--- config.mk ---
export PLATFORM = ihp-sg13g2
export DESIGN_NAME = fifo_uart_tx_drain
export DESIGN_NICKNAME = d
export VERILOG_FILES = /design/src/rtl/fifo_uart_tx_drain_pkg.sv /design/src/rtl/fifo_uart_tx_drain_bit_timer.sv /design/src/rtl/fifo_uart_tx_drain.sv
export SDC_FILE = /design/constraint.sdc
export NUM_CORES = 1
export LEC_CHECK = 0
export ABC_AREA = 1
export BUFFER_PORTS_ARGS = -buffer_cell sg13g2_buf_4
export CAP_MARGIN = 20
export CORE_MARGIN = 17
export CORE_UTILIZATION = 57
export DETAILED_ROUTE_END_ITERATION = 10
export GPL_ROUTABILITY_DRIVEN = 0
export PLACE_DENSITY = 0.9
export SLEW_MARGIN = 25
export SYNTH_ARGS = -nofsm -noshare
export SYNTH_HDL_FRONTEND = slang
export SYNTH_SLANG_ARGS = --single-unit
--- constraint.sdc ---
create_clock -name CLK -period 1.4 [get_ports CLK]
set_clock_uncertainty 0.1 [all_clocks]
set_input_delay 0.21 -clock CLK [delete_from_list [all_inputs] [get_ports CLK]]
set_output_delay 0.21 -clock CLK [all_outputs]
set_load 0.005 [all_outputs]
--- src/rtl/fifo_uart_tx_drain_pkg.sv ---
// Shared constants for the FIFO-draining UART transmitter: FSM state codes
// and parity-type encodings.
package fifo_uart_tx_drain_pkg;

  localparam logic [2:0] S_IDLE   = 3'd0;
  localparam logic [2:0] S_START  = 3'd1;
  localparam logic [2:0] S_DATA   = 3'd2;
  localparam logic [2:0] S_PARITY = 3'd3;
  localparam logic [2:0] S_STOP   = 3'd4;

  localparam logic PAR_EVEN = 1'b0;
  localparam logic PAR_ODD  = 1'b1;

endpackage

--- src/rtl/fifo_uart_tx_drain_bit_timer.sv ---
// Per-bit cycle counter: counts 0..P-1 while a frame is active and flags the
// last cycle of each bit so the transmitter FSM knows when to advance.
module uart_tx_bit_timer #(
  parameter int PRESCALE_WIDTH = 6
) (
  input  logic                      i_clk,
  input  logic                      i_rst_n,
  input  logic                      i_run,
  input  logic [PRESCALE_WIDTH-1:0] i_p,
  output logic                      o_bit_done
);

  localparam logic [PRESCALE_WIDTH-1:0] ONE = PRESCALE_WIDTH'(1);

  logic [PRESCALE_WIDTH-1:0] r_cnt;

  assign o_bit_done = i_run && (r_cnt == (i_p - ONE));

  // Held at zero while idle so the first bit of a frame gets its full P cycles.
  always_ff @(posedge i_clk or negedge i_rst_n) begin
    if (!i_rst_n) begin
      r_cnt <= '0;
    end else if (!i_run || o_bit_done) begin
      r_cnt <= '0;
    end else begin
      r_cnt <= r_cnt + ONE;
    end
  end

endmodule

--- src/rtl/fifo_uart_tx_drain.sv ---
// Read-side FIFO consumer: pops one word when allowed and serialises it as a
// UART frame (start, data LSB first, optional parity, stop) on TX_OUT.
module fifo_uart_tx_drain
  import fifo_uart_tx_drain_pkg::*;
#(
  parameter int DATA_WIDTH     = 8,
  parameter int PRESCALE_WIDTH = 6
) (
  input  logic                      CLK,
  input  logic                      RST,
  input  logic                      EN,
  input  logic                      FIFO_EMPTY,
  input  logic [DATA_WIDTH-1:0]     FIFO_RD_DATA,
  output logic                      FIFO_R_INC,
  input  logic                      PAR_EN,
  input  logic                      PAR_TYP,
  input  logic [PRESCALE_WIDTH-1:0] PRESCALE,
  output logic                      TX_OUT,
  output logic                      BUSY
);

  localparam int IDX_W = $clog2(DATA_WIDTH) + 1;
  localparam logic [IDX_W-1:0]          LAST_IDX = IDX_W'(DATA_WIDTH - 1);
  localparam logic [IDX_W-1:0]          IDX_ONE  = IDX_W'(1);
  localparam logic [PRESCALE_WIDTH-1:0] P_ONE    = PRESCALE_WIDTH'(1);

  logic [2:0]                r_state;
  logic [DATA_WIDTH-1:0]     r_shift;
  logic                      r_par_en;
  logic                      r_parity;
  logic [PRESCALE_WIDTH-1:0] r_p;
  logic [IDX_W-1:0]          r_bit_idx;
  logic                      r_tx;
  logic                      r_busy;
  logic                      r_r_inc;
  logic                      w_run;
  logic                      w_bit_done;

  assign w_run = (r_state != S_IDLE);

  uart_tx_bit_timer #(
    .PRESCALE_WIDTH(PRESCALE_WIDTH)
  ) u_bit_timer (
    .i_clk      (CLK),
    .i_rst_n    (RST),
    .i_run      (w_run),
    .i_p        (r_p),
    .o_bit_done (w_bit_done)
  );

  assign FIFO_R_INC = r_r_inc;
  assign TX_OUT     = r_tx;
  assign BUSY       = r_busy;

  always_ff @(posedge CLK or negedge RST) begin
    if (!RST) begin
      r_state   <= S_IDLE;
      r_shift   <= '0;
      r_par_en  <= 1'b0;
      r_parity  <= 1'b0;
      r_p       <= '0;
      r_bit_idx <= '0;
      r_tx      <= 1'b1;
      r_busy    <= 1'b0;
      r_r_inc   <= 1'b0;
    end else begin
      r_r_inc <= 1'b0;
      case (r_state)
        S_IDLE: begin
          r_tx <= 1'b1;
          if (EN && !FIFO_EMPTY) begin
            r_shift  <= FIFO_RD_DATA;
            r_par_en <= PAR_EN;
            // PAR_TYP is folded into the parity bit here, while the whole word is at hand.
            r_parity <= (^FIFO_RD_DATA) ^ (PAR_TYP == PAR_ODD);
            r_p      <= (PRESCALE == '0) ? P_ONE : PRESCALE;
            r_r_inc  <= 1'b1;
            r_busy   <= 1'b1;
            r_tx     <= 1'b0;
            r_state  <= S_START;
          end
        end
        S_START: begin
          if (w_bit_done) begin
            r_tx      <= r_shift[0];
            r_bit_idx <= '0;
            r_state   <= S_DATA;
          end
        end
        S_DATA: begin
          if (w_bit_done) begin
            if (r_bit_idx == LAST_IDX) begin
              r_tx    <= r_par_en ? r_parity : 1'b1;
              r_state <= r_par_en ? S_PARITY : S_STOP;
            end else begin
              r_shift   <= {1'b0, r_shift[DATA_WIDTH-1:1]};
              r_tx      <= r_shift[1];
              r_bit_idx <= r_bit_idx + IDX_ONE;
            end
          end
        end
        S_PARITY: begin
          if (w_bit_done) begin
            r_tx    <= 1'b1;
            r_state <= S_STOP;
          end
        end
        S_STOP: begin
          if (w_bit_done) begin
            r_tx    <= 1'b1;
            r_busy  <= 1'b0;
            r_state <= S_IDLE;
          end
        end
        default: begin
          r_tx    <= 1'b1;
          r_busy  <= 1'b0;
          r_state <= S_IDLE;
        end
      endcase
    end
  end

endmodule

==> results of run 1 <==
-- how the worst min path moves through the flow --
stage | from | endpoint | slack, ps | depth (start not counted)
CTS | FIFO_RD_DATA[7] | r_shift[7] | 70 | 3
detailed placement | r_bit_idx[3] | r_bit_idx[3] | 180 | 2
finish | FIFO_RD_DATA[7] | r_shift[7] | 80 | 3
global placement | r_bit_idx[3] | r_bit_idx[3] | 170 | 2
global route | PRESCALE[4] | r_p[4] | 60 | 2
floorplan | r_bit_idx[3] | r_bit_idx[3] | 150 | 2
-- routing by layer --
metal,global-route usage,share of wire,vias up
Metal5,0,0,-
Metal4,0,0.031,0
Metal3,0.0947,0.42,41
Metal2,0.166,0.55,665
Metal1,-,-,824
-- Yosys cell counts --
library cell,n
inv_1,26
xnor2_1,10
dfrbpq_1,32
nand2_1,36
buf_1,3
a21oi_1,21
nor2_1,29
xor2_1,2
nor2_2,2
nand2_2,4
buf_8,2
nand4_1,2
nand3_1,11
mux2_1,1
o21ai_1,17
nor3_1,5
a22oi_1,2
nor2b_1,9
nand2b_1,1
-- worst max-delay path: cells and delay by family (launching register included) --
| family | cells | cell delay, ps |
|---|---|---|
| simple gates | 8 | 630 |
| buf+inv | 2 | 230 |
| flops | 1 | 200 |
| compound gates | 1 | 90 |
-- stage by stage --
stage                      util  power [µW]  hold WS [ps]  cell area (µm²)  setup WS [ps]
after floorplan               -        2550           155             3130            165
after global placement    0.667        2800           167             3520           92.8
after detailed placement  0.667        2840           176             3520           6.52
after CTS                 0.693        3280          69.3             3650           26.5
after global routing      0.712        3570          62.5             3750          -63.0
final                     0.712        3360          77.8             3750           25.4
-- flip-flops by register name (all words and copies together) (netlist names) --
signal,count
r_p,6
BUSY,1
TX_OUT,1
r_par_en,1
r_shift,8
r_parity,1
r_state,3
r_bit_idx,4
FIFO_R_INC,1
u_bit_timer.r_cnt,6
-- repair_timing --
action,in CTS,in global routing
pin swaps,0,7
setup endpoints to repair,2,14
setup buffers,0,9
gates cloned,0,0
resized for setup,1,13
-- final cells by class --
type                            count  area, µm²  share of cell area
Sequential cell                    32       1570               0.419
Multi-Input combinational cell    152       1380               0.367
Timing Repair Buffer               49        533               0.142
Inverter                           26        142              0.0377
Clock buffer                        9        131              0.0348
-- power by group --
group | internal, µW | switching (µW) | total (µW)
clock | 234 | 199 | 433
sequential | 1730 | 163 | 1890
combinational | 456 | 579 | 1040
-- placed cells by master (no fill, tap or decap), drive strengths merged --
master  netlist  final
a21oi        21     21
a22oi         2      2
buf           5     58
dfrbpq       32     32
inv          26     26
mux2          1      1
nand2        40     40
nand2b        1      1
nand3        11     11
nand4         2      2
nor2         31     31
nor2b         9      9
nor3          5      5
o21ai        17     17
xnor2        10     10
xor2          2      2
-- kinds of logic after synthesis --
kind of cell / Yosys count / synth area share
xor gates and xnor gates: 12 / 0.0556
and+or+nand+nor: 99 / 0.254
buffers and inverters: 31 / 0.0672
DFF: 32 / 0.501
muxes: 1 / 0.00579
AOI/OAI and AO/OA: 40 / 0.117
==> implementation parameters, run 1 <==
Parameter                              Value

Synth
  Share of the yosys chip area belonging to registers ... 0.501
  Register bit count reported by yosys ... 32
  Mean area per synthesized cell ... about 15 µm²
  Yosys warns ... 1
  Cell types with the largest area share after synthesis ... dfrbpq_1 50%, nand2_1 8.3%, nor2_1 6.7%
  Top-area cell type share of the netlist area ... 0.501
  Net count after synthesis ... roughly 240
  Synthesized cell area ... ~3100 µm²
  Count of cell types in the netlist ... 19
  Post-synthesis instance total ... 215
  Dominant cell type by area after synthesis ... dfrbpq_1

Place
  Number of cells in the design after placement ... between 200 and 300
  Count of buffers inserted at the top-level ports ... 22
  Placed wire-length estimate ... approximately 4.1 mm

CTS
  Bufs on Longest Clock Path ... 2
  Cell at the root of the clock tree ... buf_4
  H-tree Lvls ... 3
  Number of buffers inserted during clock tree synthesis ... 9
  Number of buffers added to fix hold violations after cts ... 0
  TritonCTS clock tree ... done
  Clock Latency Late Sink ... about 220 ps
  Clock-pin transition on the worst setup and hold timing paths ... roughly 40 ps
  TritonCTS Sinks ... 32

STA
  Slew of the pin with the lowest slew margin ... around 220 ps
  Max-fanout violation count ... 0
  Headroom to the max-slew limit ... 0.911
  Post-route clock period utilization ... 0.982
  Highest attainable clock frequency ... approximately 730 MHz
  Count of endpoints failing hold in the final timing report ... 0
  Shortest clock period the worst path allows after layout ... about 1400 ps
  Max-slew violation total from the final report ... 0
  RSZ-0062 raised after global routing ... true
  Sum of negative setup slack ... 0 ps
  Final count of negative-setup-slack endpoints ... 0

Worst setup path
  CP endpoint kind ... flop
  Critical Path Max Stage Delay ... about 200 ps
  Worst reg2reg path depth ... 11
  Critical path peak fanout ... 7
  Slowest cell on the critical path ... dfrbpq_2
  Launching element of the worst setup path ... r_p[1]
  Destination of the critical timing path ... r_shift[4]
  Cell repeated most along the worst path ... nand2_2
  Critical-path cell list ... nor2_2 -> nand3_1 -> buf_2 -> nor2_1 -> nor2_1 -> nor2_2 -> nand2_2 -> nand2_2 -> nand2_2 -> buf_4 -> o21ai_1
  Endpoint arrival time on the critical path ... 1360 ps
  Critical Path Source Type ... flop
  Register-to-register setup slack ... between 20 and 30 ps
  Worst reg2reg path endpoint ... r_shift[4]
  Required @ worst endpoint ... between 1000 and 1500 ps
  Critical setup path kind ... flop to flop
  R2R Path Start ... r_p[1]

Power
  Max IR drop VDD ... ~8.5 mV
  Leak ... around 0.12 µW
  Pwr/cell area ... about 900 nW/µm²

Global route
  First-pass GRT wire length ... 8.33 mm
  Total track usage ... 0.0628
  Antenna violations before repair ... 0
  Global-route congestion overflow total ... 0
  Maximum number of pins on one net before global-route repair ... 9
  Vias in the first global route ... around 1500

Run status
  Status ... complete, no violations

Job
  Total of max-cap violations ... 0

Die
  Floorplan Core Area ... around 5300 µm²
  Die extent in y ... about 110 µm
  Number of rows in the core area ... 19
  # IOs ... 23
  Num tapcells ... 0
  Horizontal die dimension ... 108 µm
  Die Area ... 11700 µm²
  Initial standard-cell utilization of the core ... 0.594

Detailed routing
  Vias after detailed routing ... 1530
  Metal2 wire length ... between 2 and 3 mm
  Drt first pass iters ... 4
  Total length of routed wires ... slightly above 5 mm
  Metal4 Wirelength ... ~160 µm
  Routed wl Metal3 ... 2.17 mm
  Via count normalized by instance count ... around 5.7
  Initial DRC Count ... 66
  Routed wirelength normalized by instance count ... around 19 µm
  Number of remaining DRC errors ... 0
  Count of nets left with antenna violations after detail routing ... 0

Final layout
  Area Overhead vs Synth ... 19.9%
  Filler cells ... between 200 and 300
  Cell Count, Final, Fillers Out ... between 200 and 300
  Number of diodes added for antenna fixing ... 0
  NumNets Final ... 290
  Share of layout cells above drive strength 1 ... 0.194

Worst hold path
  Path class of the lowest-slack min-delay path ... input pin to flop
No activity file was read; power rests on OpenSTA's default activity.
==> inputs of run 2 (changes only) <==
- CORE_UTILIZATION: 57 -> 59
- CTS_BUF_LIST: default -> sg13g2_buf_4 sg13g2_buf_8
- PLACE_DENSITY: 0.9 -> 0.93
==> implementation parameters, run 2 (synthesis results as in run 1) <==
Parameter                              Value

Worst setup path
  Critical-path cell list ... buf_2 -> o21ai_1 -> nand3_1 -> nand2_1 -> nand2_2 -> nor2_2 -> nand2_2 -> nand2_2 -> nand2_2 -> buf_1 -> o21ai_1
  CP endpoint kind ... flop
  Critical path peak fanout ... 4 (-3)
  Worst reg2reg path endpoint ... r_shift[0]
  Critical setup path kind ... flop to flop
  Critical Path Max Stage Delay ... 190 ps (about the same)
  Slowest cell on the critical path ... dfrbpq_2
  Cell repeated most along the worst path ... nand2_2
  Register-to-register setup slack ... 20 ps (about the same)
  R2R Path Start ... r_p[0]
  Endpoint arrival time on the critical path ... 1360 ps (about the same)
  Worst reg2reg path depth ... 11 (unchanged)
  Required @ worst endpoint ... 1380 ps (about the same)
  Critical Path Source Type ... flop

Final layout
  NumNets Final ... 290 (unchanged)
  Filler cells ... 196 (-23%)
  Area Overhead vs Synth ... 21.8%
  Area used by sequential logic in the layout ... 1570 µm² (+0.12%)
  Layout Cell Area excl Fill ... 3810 µm² (+1.6%)
  Max reg flops ... 8 (unchanged)
  Cell Count, Final, Fillers Out ... 268 (unchanged)
  Share of layout cells above drive strength 1 ... 0.216 (+0.0224)
  Core utilization of the finished layout ... 0.773 (+0.0616)
  Top Registers ... r_shift (8), r_p (6), u_bit_timer.r_cnt (6)
  Commonest cells after routing, fill and taps aside ... 34 x nand2_1, 34 x buf_4, 29 x dfrbpq_1
  Multi-input logic area ... 1390 µm² (+1.2%)
  Number of diodes added for antenna fixing ... 0 (unchanged)
  Most flops, register ... r_shift

Power
  Pwr/cell area ... 932 nW/µm² (+4.1%)
  Max IR drop VDD ... 8.87 mV (+3.8%)
  Leak ... 0.0982 µW (-16%)

Place
  Number of cells in the design after placement ... 251 (+0.40%)
  Count of buffers inserted at the top-level ports ... 22 (unchanged)
  Area after detailed placement ... 3520 µm² (unchanged)
  Placed wire-length estimate ... 4.11 mm (+1.1%)

Global route
  Maximum number of pins on one net before global-route repair ... 9 (unchanged)
  Global routing usage on Metal4 ... 0 (unchanged)
  Total track usage ... 0.0744 (+0.0116)
  Antenna violations before repair ... 0 (unchanged)
  Routing layer with the top usage in global route ... Metal2
  Vias in the first global route ... 1567 (+5.5%)
  Metal3 demand-to-capacity share in global routing ... 0.107 (+0.0119)
  Global-route Metal2 utilization ... 0.203 (+0.0367)
  Global-route congestion overflow total ... 0 (unchanged)
  First-pass GRT wire length ... 9.18 mm (+10%)

Detailed routing
  Routed wirelength normalized by instance count ... 21.9 µm (+14%)
  Total length of routed wires ... 5.88 mm (+14%)
  Count of nets left with antenna violations after detail routing ... 0 (unchanged)
  Vias after detailed routing ... 1587 (+3.7%)
  Initial DRC Count ... 97 (+47%)
  Via count normalized by instance count ... 5.92 (+3.7%)
  Drt first pass iters ... 4 (unchanged)
  Number of remaining DRC errors ... 0 (unchanged)

Die
  Die extent in y ... 107 µm (-1.2%)
  Initial standard-cell utilization of the core ... 0.635 (+0.0413)
  Die Area ... 11400 µm² (-2.3%)
  Horizontal die dimension ... 107 µm (-1.2%)
  # IOs ... 23 (unchanged)
  Number of rows in the core area ... 18 (-1)
  Num tapcells ... 0 (unchanged)
  Floorplan Core Area ... 4930 µm² (-6.5%)

STA
  Shortest clock period the worst path allows after layout ... 1380 ps (+3.15 ps)
  Max-slew violation total from the final report ... 0 (unchanged)
  Max-fanout violation count ... 0 (unchanged)
  Headroom to the max-slew limit ... 0.907 (-0.00397)
  Count of endpoints failing hold in the final timing report ... 0 (unchanged)
  Post-route clock period utilization ... 0.984 (+0.00225)
  Final count of negative-setup-slack endpoints ... 0 (unchanged)
  RSZ-0062 raised after global routing ... true
  Highest attainable clock frequency ... 726 MHz (-0.23%)
  Slew of the pin with the lowest slew margin ... 233 ps (+9.96 ps)

CTS
  TritonCTS Sinks ... 32 (unchanged)
  Clock Latency Late Sink ... 210 ps (about the same)
  Number of buffers added to fix hold violations after cts ... 0 (unchanged)
  Bufs on Longest Clock Path ... 2 (unchanged)
  Clock-pin transition on the worst setup and hold timing paths ... 40 ps (about the same)
  TritonCTS clock tree ... done
  H-tree Lvls ... 3 (unchanged)
  Number of buffers inserted during clock tree synthesis ... 9 (unchanged)
  Cell at the root of the clock tree ... buf_4

Worst hold path
  Path class of the lowest-slack min-delay path ... input pin to flop
  Worst Min Path Start ... PAR_EN
  Count of cells along the worst hold path ... 3 (unchanged)
  Worst min-delay path endpoint ... r_par_en

Run status
  Status ... complete, no violations

Job
  Total of max-cap violations ... 0 (unchanged)
-- run 2: cell types whose count changed in the layout (fill, tap and decap cells not counted) --
cell | previous run | this run
a21oi_1 | 20 | 19
a21oi_2 | 1 | 2
buf_1 | 20 | 19
buf_2 | 6 | 3
buf_4 | 32 | 34
buf_8 | 0 | 2
dfrbpq_1 | 30 | 29
dfrbpq_2 | 2 | 3
nand2_1 | 35 | 34
nand2_2 | 5 | 6
nor2_1 | 26 | 24
nor2_2 | 5 | 7
-- run 2: power breakdown --
| part | switching [µW] | internal (µW) | total [µW] |
|---|---|---|---|
| logic | 680 | 542 | 1220 |
| registers | 163 | 1730 | 1890 |
| clock network | 203 | 235 | 437 |
-- run 2: worst max-delay path by stage --
stage                start    endpoint  slack [ps]
finish              r_p[0]  r_shift[0]          20
global route        r_p[0]  r_shift[0]         -90
CTS                 r_p[1]  r_shift[1]           8
detailed placement  r_p[1]  r_shift[5]         -10
global placement    r_p[1]  r_shift[3]          60
floorplan           r_p[0]  r_shift[0]         160
-- run 2: metal layers --
layer,wire length (µm),vias to the layer above,part of all wire
Metal1,-,826,-
Metal3,2320,52,0.39
Metal4,335,0,0.057
Metal5,0,-,0
Metal2,3230,709,0.55
-- run 2: layout make-up --
type / count / area share
Multi-Input combinational cell: 152 / 0.365
Inverter: 26 / 0.0371
Timing Repair Buffer: 49 / 0.151
Sequential cell: 32 / 0.412
Clock buffer: 9 / 0.0343
-- run 2: what timing repair did --
item	in CTS	in global routing
pin swaps	1	9
resized for setup	3	19
endpoints found under the setup margin	7	22
setup buffers	2	7
-- run 2: critical path: cells and delay by family (launching register included) --
kind	cells	cell delay, ps
simple gates	7	520
compound gates	2	240
buf+inv	2	210
flops	1	190
-- run 2: stage by stage --
stage / total power, µW / setup TNS [ps] / hold WS (ps) / worst slack, ps
floorplan: 2550 / 0 / 155 / 165
finish: 3550 / 0 / 79.9 / 22.2
global route: 3760 / -810 / 63.3 / -86.7
global placement: 2800 / 0 / 169 / 60.6
detailed placement: 2850 / -17.2 / 174 / -11.8
CTS: 3330 / 0 / 68.2 / 7.67
==> inputs of run 3 (changes only) <==
- PLACE_DENSITY: 0.93 -> 0.85
==> implementation parameters, run 3 (synthesis results as in run 1) <==
Parameter                              Value

Run status
  Status ... finished with violations
  Violations in the final reports ... setup timing

Power
  Switch share ... 0.282 (-0.0126)
  Relative contribution of sequential cells to total power ... 0.552 (+0.019)
  Leak ... 0.0951 µW (-3.2%)
  P_sw ... 964 µW (-7.8%)
  Pwr/cell area ... 903 nW/µm² (-3.1%)
  Clock share of power ... 0.127 (+0.004)
  Max IR drop VDD ... 6.73 mV (-24%)
  Total Power ... 3420 µW (-3.6%)
  Portion of total power attributed to combinational logic ... 0.321 (-0.023)
  Internal power ... 2460 µW (-1.9%)

Die
  Die Area ... 11400 µm² (unchanged)
  Num tapcells ... 0 (unchanged)
  Initial standard-cell utilization of the core ... 0.635 (unchanged)
  Floorplan Core Area ... 4930 µm² (unchanged)
  Die extent in y ... 107 µm (unchanged)
  # IOs ... 23 (unchanged)
  Number of rows in the core area ... 18 (unchanged)
  Horizontal die dimension ... 107 µm (unchanged)

Place
  Placed wire-length estimate ... 3.75 mm (-8.6%)
  Post-Place Worst Slack ... 24.3 ps (+36.1 ps)
  Number of cells in the design after placement ... 247 (-1.6%)
  Count of buffers inserted at the top-level ports ... 22 (unchanged)

Worst setup path
  Cell repeated most along the worst path ... nor2_2
  Critical setup path kind ... flop to flop
  CP endpoint kind ... flop
  Slowest cell on the critical path ... dfrbpq_2
  Critical Path Source Type ... flop
  Critical Path Max Stage Delay ... 210 ps (+20 ps)
  Required @ worst endpoint ... 1400 ps (+20 ps)
  Sum of buffers and inverters on the critical path ... 2 (unchanged)
  Endpoint arrival time on the critical path ... 1400 ps (+40 ps)
  Critical path peak fanout ... 4 (unchanged)
  Critical-path cell list ... nor2_2 -> nand3_1 -> buf_4 -> nor2_2 -> nor2_2 -> nor2_2 -> nor2_2 -> nand2_2 -> nand3_1 -> buf_2 -> nand3_1 -> nand2_1
  Cell family with the largest share of critical-path delay ... simple AND/OR/NAND/NOR gates

CTS
  TritonCTS Sinks ... 32 (unchanged)
  TritonCTS clock tree ... done
  Bufs on Longest Clock Path ... 2 (unchanged)
  Clock-pin transition on the worst setup and hold timing paths ... 40 ps (about the same)
  Number of buffers inserted during clock tree synthesis ... 9 (unchanged)
  Cell at the root of the clock tree ... buf_4
  Number of buffers added to fix hold violations after cts ... 0 (unchanged)
  H-tree Lvls ... 3 (unchanged)
  Clock Latency Late Sink ... 210 ps (about the same)

STA
  Max-fanout violation count ... 0 (unchanged)
  Count of endpoints failing hold in the final timing report ... 0 (unchanged)
  Post-route clock period utilization ... 1.00 (+0.0178)
  Final count of negative-setup-slack endpoints ... 2 (+2)
  Worst Hold Margin ... 79.1 ps (-0.814 ps)
  Highest attainable clock frequency ... 713 MHz (-1.8%)
  RSZ-0062 raised after global routing ... true
  Max-slew violation total from the final report ... 0 (unchanged)
  Crit path setup slack, layout ... -2.72 ps (-25.0 ps)
  Headroom to the max-slew limit ... 0.909 (+0.00241)
  Shortest clock period the worst path allows after layout ... 1400 ps (+25.0 ps)
  Slew of the pin with the lowest slew margin ... 227 ps (-6.05 ps)

Detailed routing
  Metal4 Wirelength ... 255 µm (-24%)
  Via count normalized by instance count ... 5.67 (-4.2%)
  Initial DRC Count ... 129 (+33%)
  Number of remaining DRC errors ... 0 (unchanged)
  Drt first pass iters ... 4 (unchanged)
  Metal2 wire length ... 2.96 mm (-8.4%)
  Routed wl Metal3 ... 2.02 mm (-13%)
  Routed wirelength normalized by instance count ... 19.6 µm (-11%)
  Vias after detailed routing ... 1514 (-4.6%)
  Count of nets left with antenna violations after detail routing ... 0 (unchanged)
  Total length of routed wires ... 5.23 mm (-11%)

Worst hold path
  Path class of the lowest-slack min-delay path ... input pin to flop

Final layout
  Cell Count, Final, Fillers Out ... 267 (-0.37%)
  NumNets Final ... 289 (-0.34%)
  Most flops, register ... r_shift
  Max reg flops ... 8 (unchanged)
  Area Overhead vs Synth ... 21.1%
  Number of diodes added for antenna fixing ... 0 (unchanged)
  Top Registers ... r_shift (8), r_p (6), u_bit_timer.r_cnt (6)
  Commonest cells after routing, fill and taps aside ... 33 x nand2_1, 32 x buf_4, 29 x dfrbpq_1
  Share of layout cells above drive strength 1 ... 0.206 (-0.0104)
  Core utilization of the finished layout ... 0.769 (-0.00442)
  Most common cell after layout, fill and taps aside ... nand2_1

Global route
  Vias in the first global route ... 1485 (-5.2%)
  Total track usage ... 0.0655 (-0.00892)
  Maximum number of pins on one net before global-route repair ... 9 (unchanged)
  Global-route congestion overflow total ... 0 (unchanged)
  Antenna violations before repair ... 0 (unchanged)
  First-pass GRT wire length ... 8.10 mm (-12%)

Job
  Total of max-cap violations ... 0 (unchanged)
run 3: cell types whose count changed in the layout (fill, tap and decap cells not counted), sizes merged:
cell | previous run | this run
buf | 58 | 57
run 3: worst paths after layout:
check | slack [ps] | endpoint | depth (start not counted) | from
worst min register to register | 190 | r_bit_idx[3] | 2 | r_bit_idx[3]
worst min-delay path | 80 | r_par_en | 3 | PAR_EN
worst max-delay path | -3 | r_state[0] | 12 | r_p[1]
worst max register to register | -3 | r_state[0] | 12 | r_p[1]
max in group asynchronous | 800 | r_shift[3] | 2 | RST
min in group asynchronous | 110 | r_shift[0] | 1 | RST
run 3: worst reg2reg max path: stages (launching register included):
cell      delay (ps)
dfrbpq_2         210
nor2_2            90
nand3_1          110
buf_4            110
nor2_2            80
nor2_2            50
nor2_2            70
nor2_2            40
nand2_2           60
nand3_1          160
buf_2            130
nand3_1           40
nand2_1           40
run 3: cell type report:
cell class              count  area [µm²]
inverters                  26         142
repair buffers             48         550
fillers                   221        1140
multi-input cells         152        1400
clock buffers               9         131
flip-flops and latches     32        1570
run 3: repair_timing:
action                                  CTS  global route
endpoints found under the setup margin    2            15
resized for setup                         1            15
pin swaps                                 0            14
setup buffers                             0            11
run 3: layer usage:
metal / track usage / part of all wire / vias up
Metal2: 0.177 / 0.57 / 650
Metal4: 0 / 0.049 / 0
Metal1: - / - / 823
Metal3: 0.0951 / 0.39 / 41
Metal5: 0 / 0 / -
run 3: power groups by stage:
stage | registers [µW] | logic [µW] | clock network [µW]
final | 1890 | 1100 | 434
after global placement | 1880 | 909 | 0
after global routing | 1920 | 1240 | 482
after detailed placement | 1890 | 932 | 0
after floorplan | 1840 | 709 | 0
after CTS | 1880 | 942 | 445
run 3: stage by stage:
stage,setup TNS [ps],cell area [µm²]
after floorplan,0,3130
after global placement,0,3500
final,-3.36,3790
after CTS,0,3630
after detailed placement,0,3500
after global routing,-986,3790
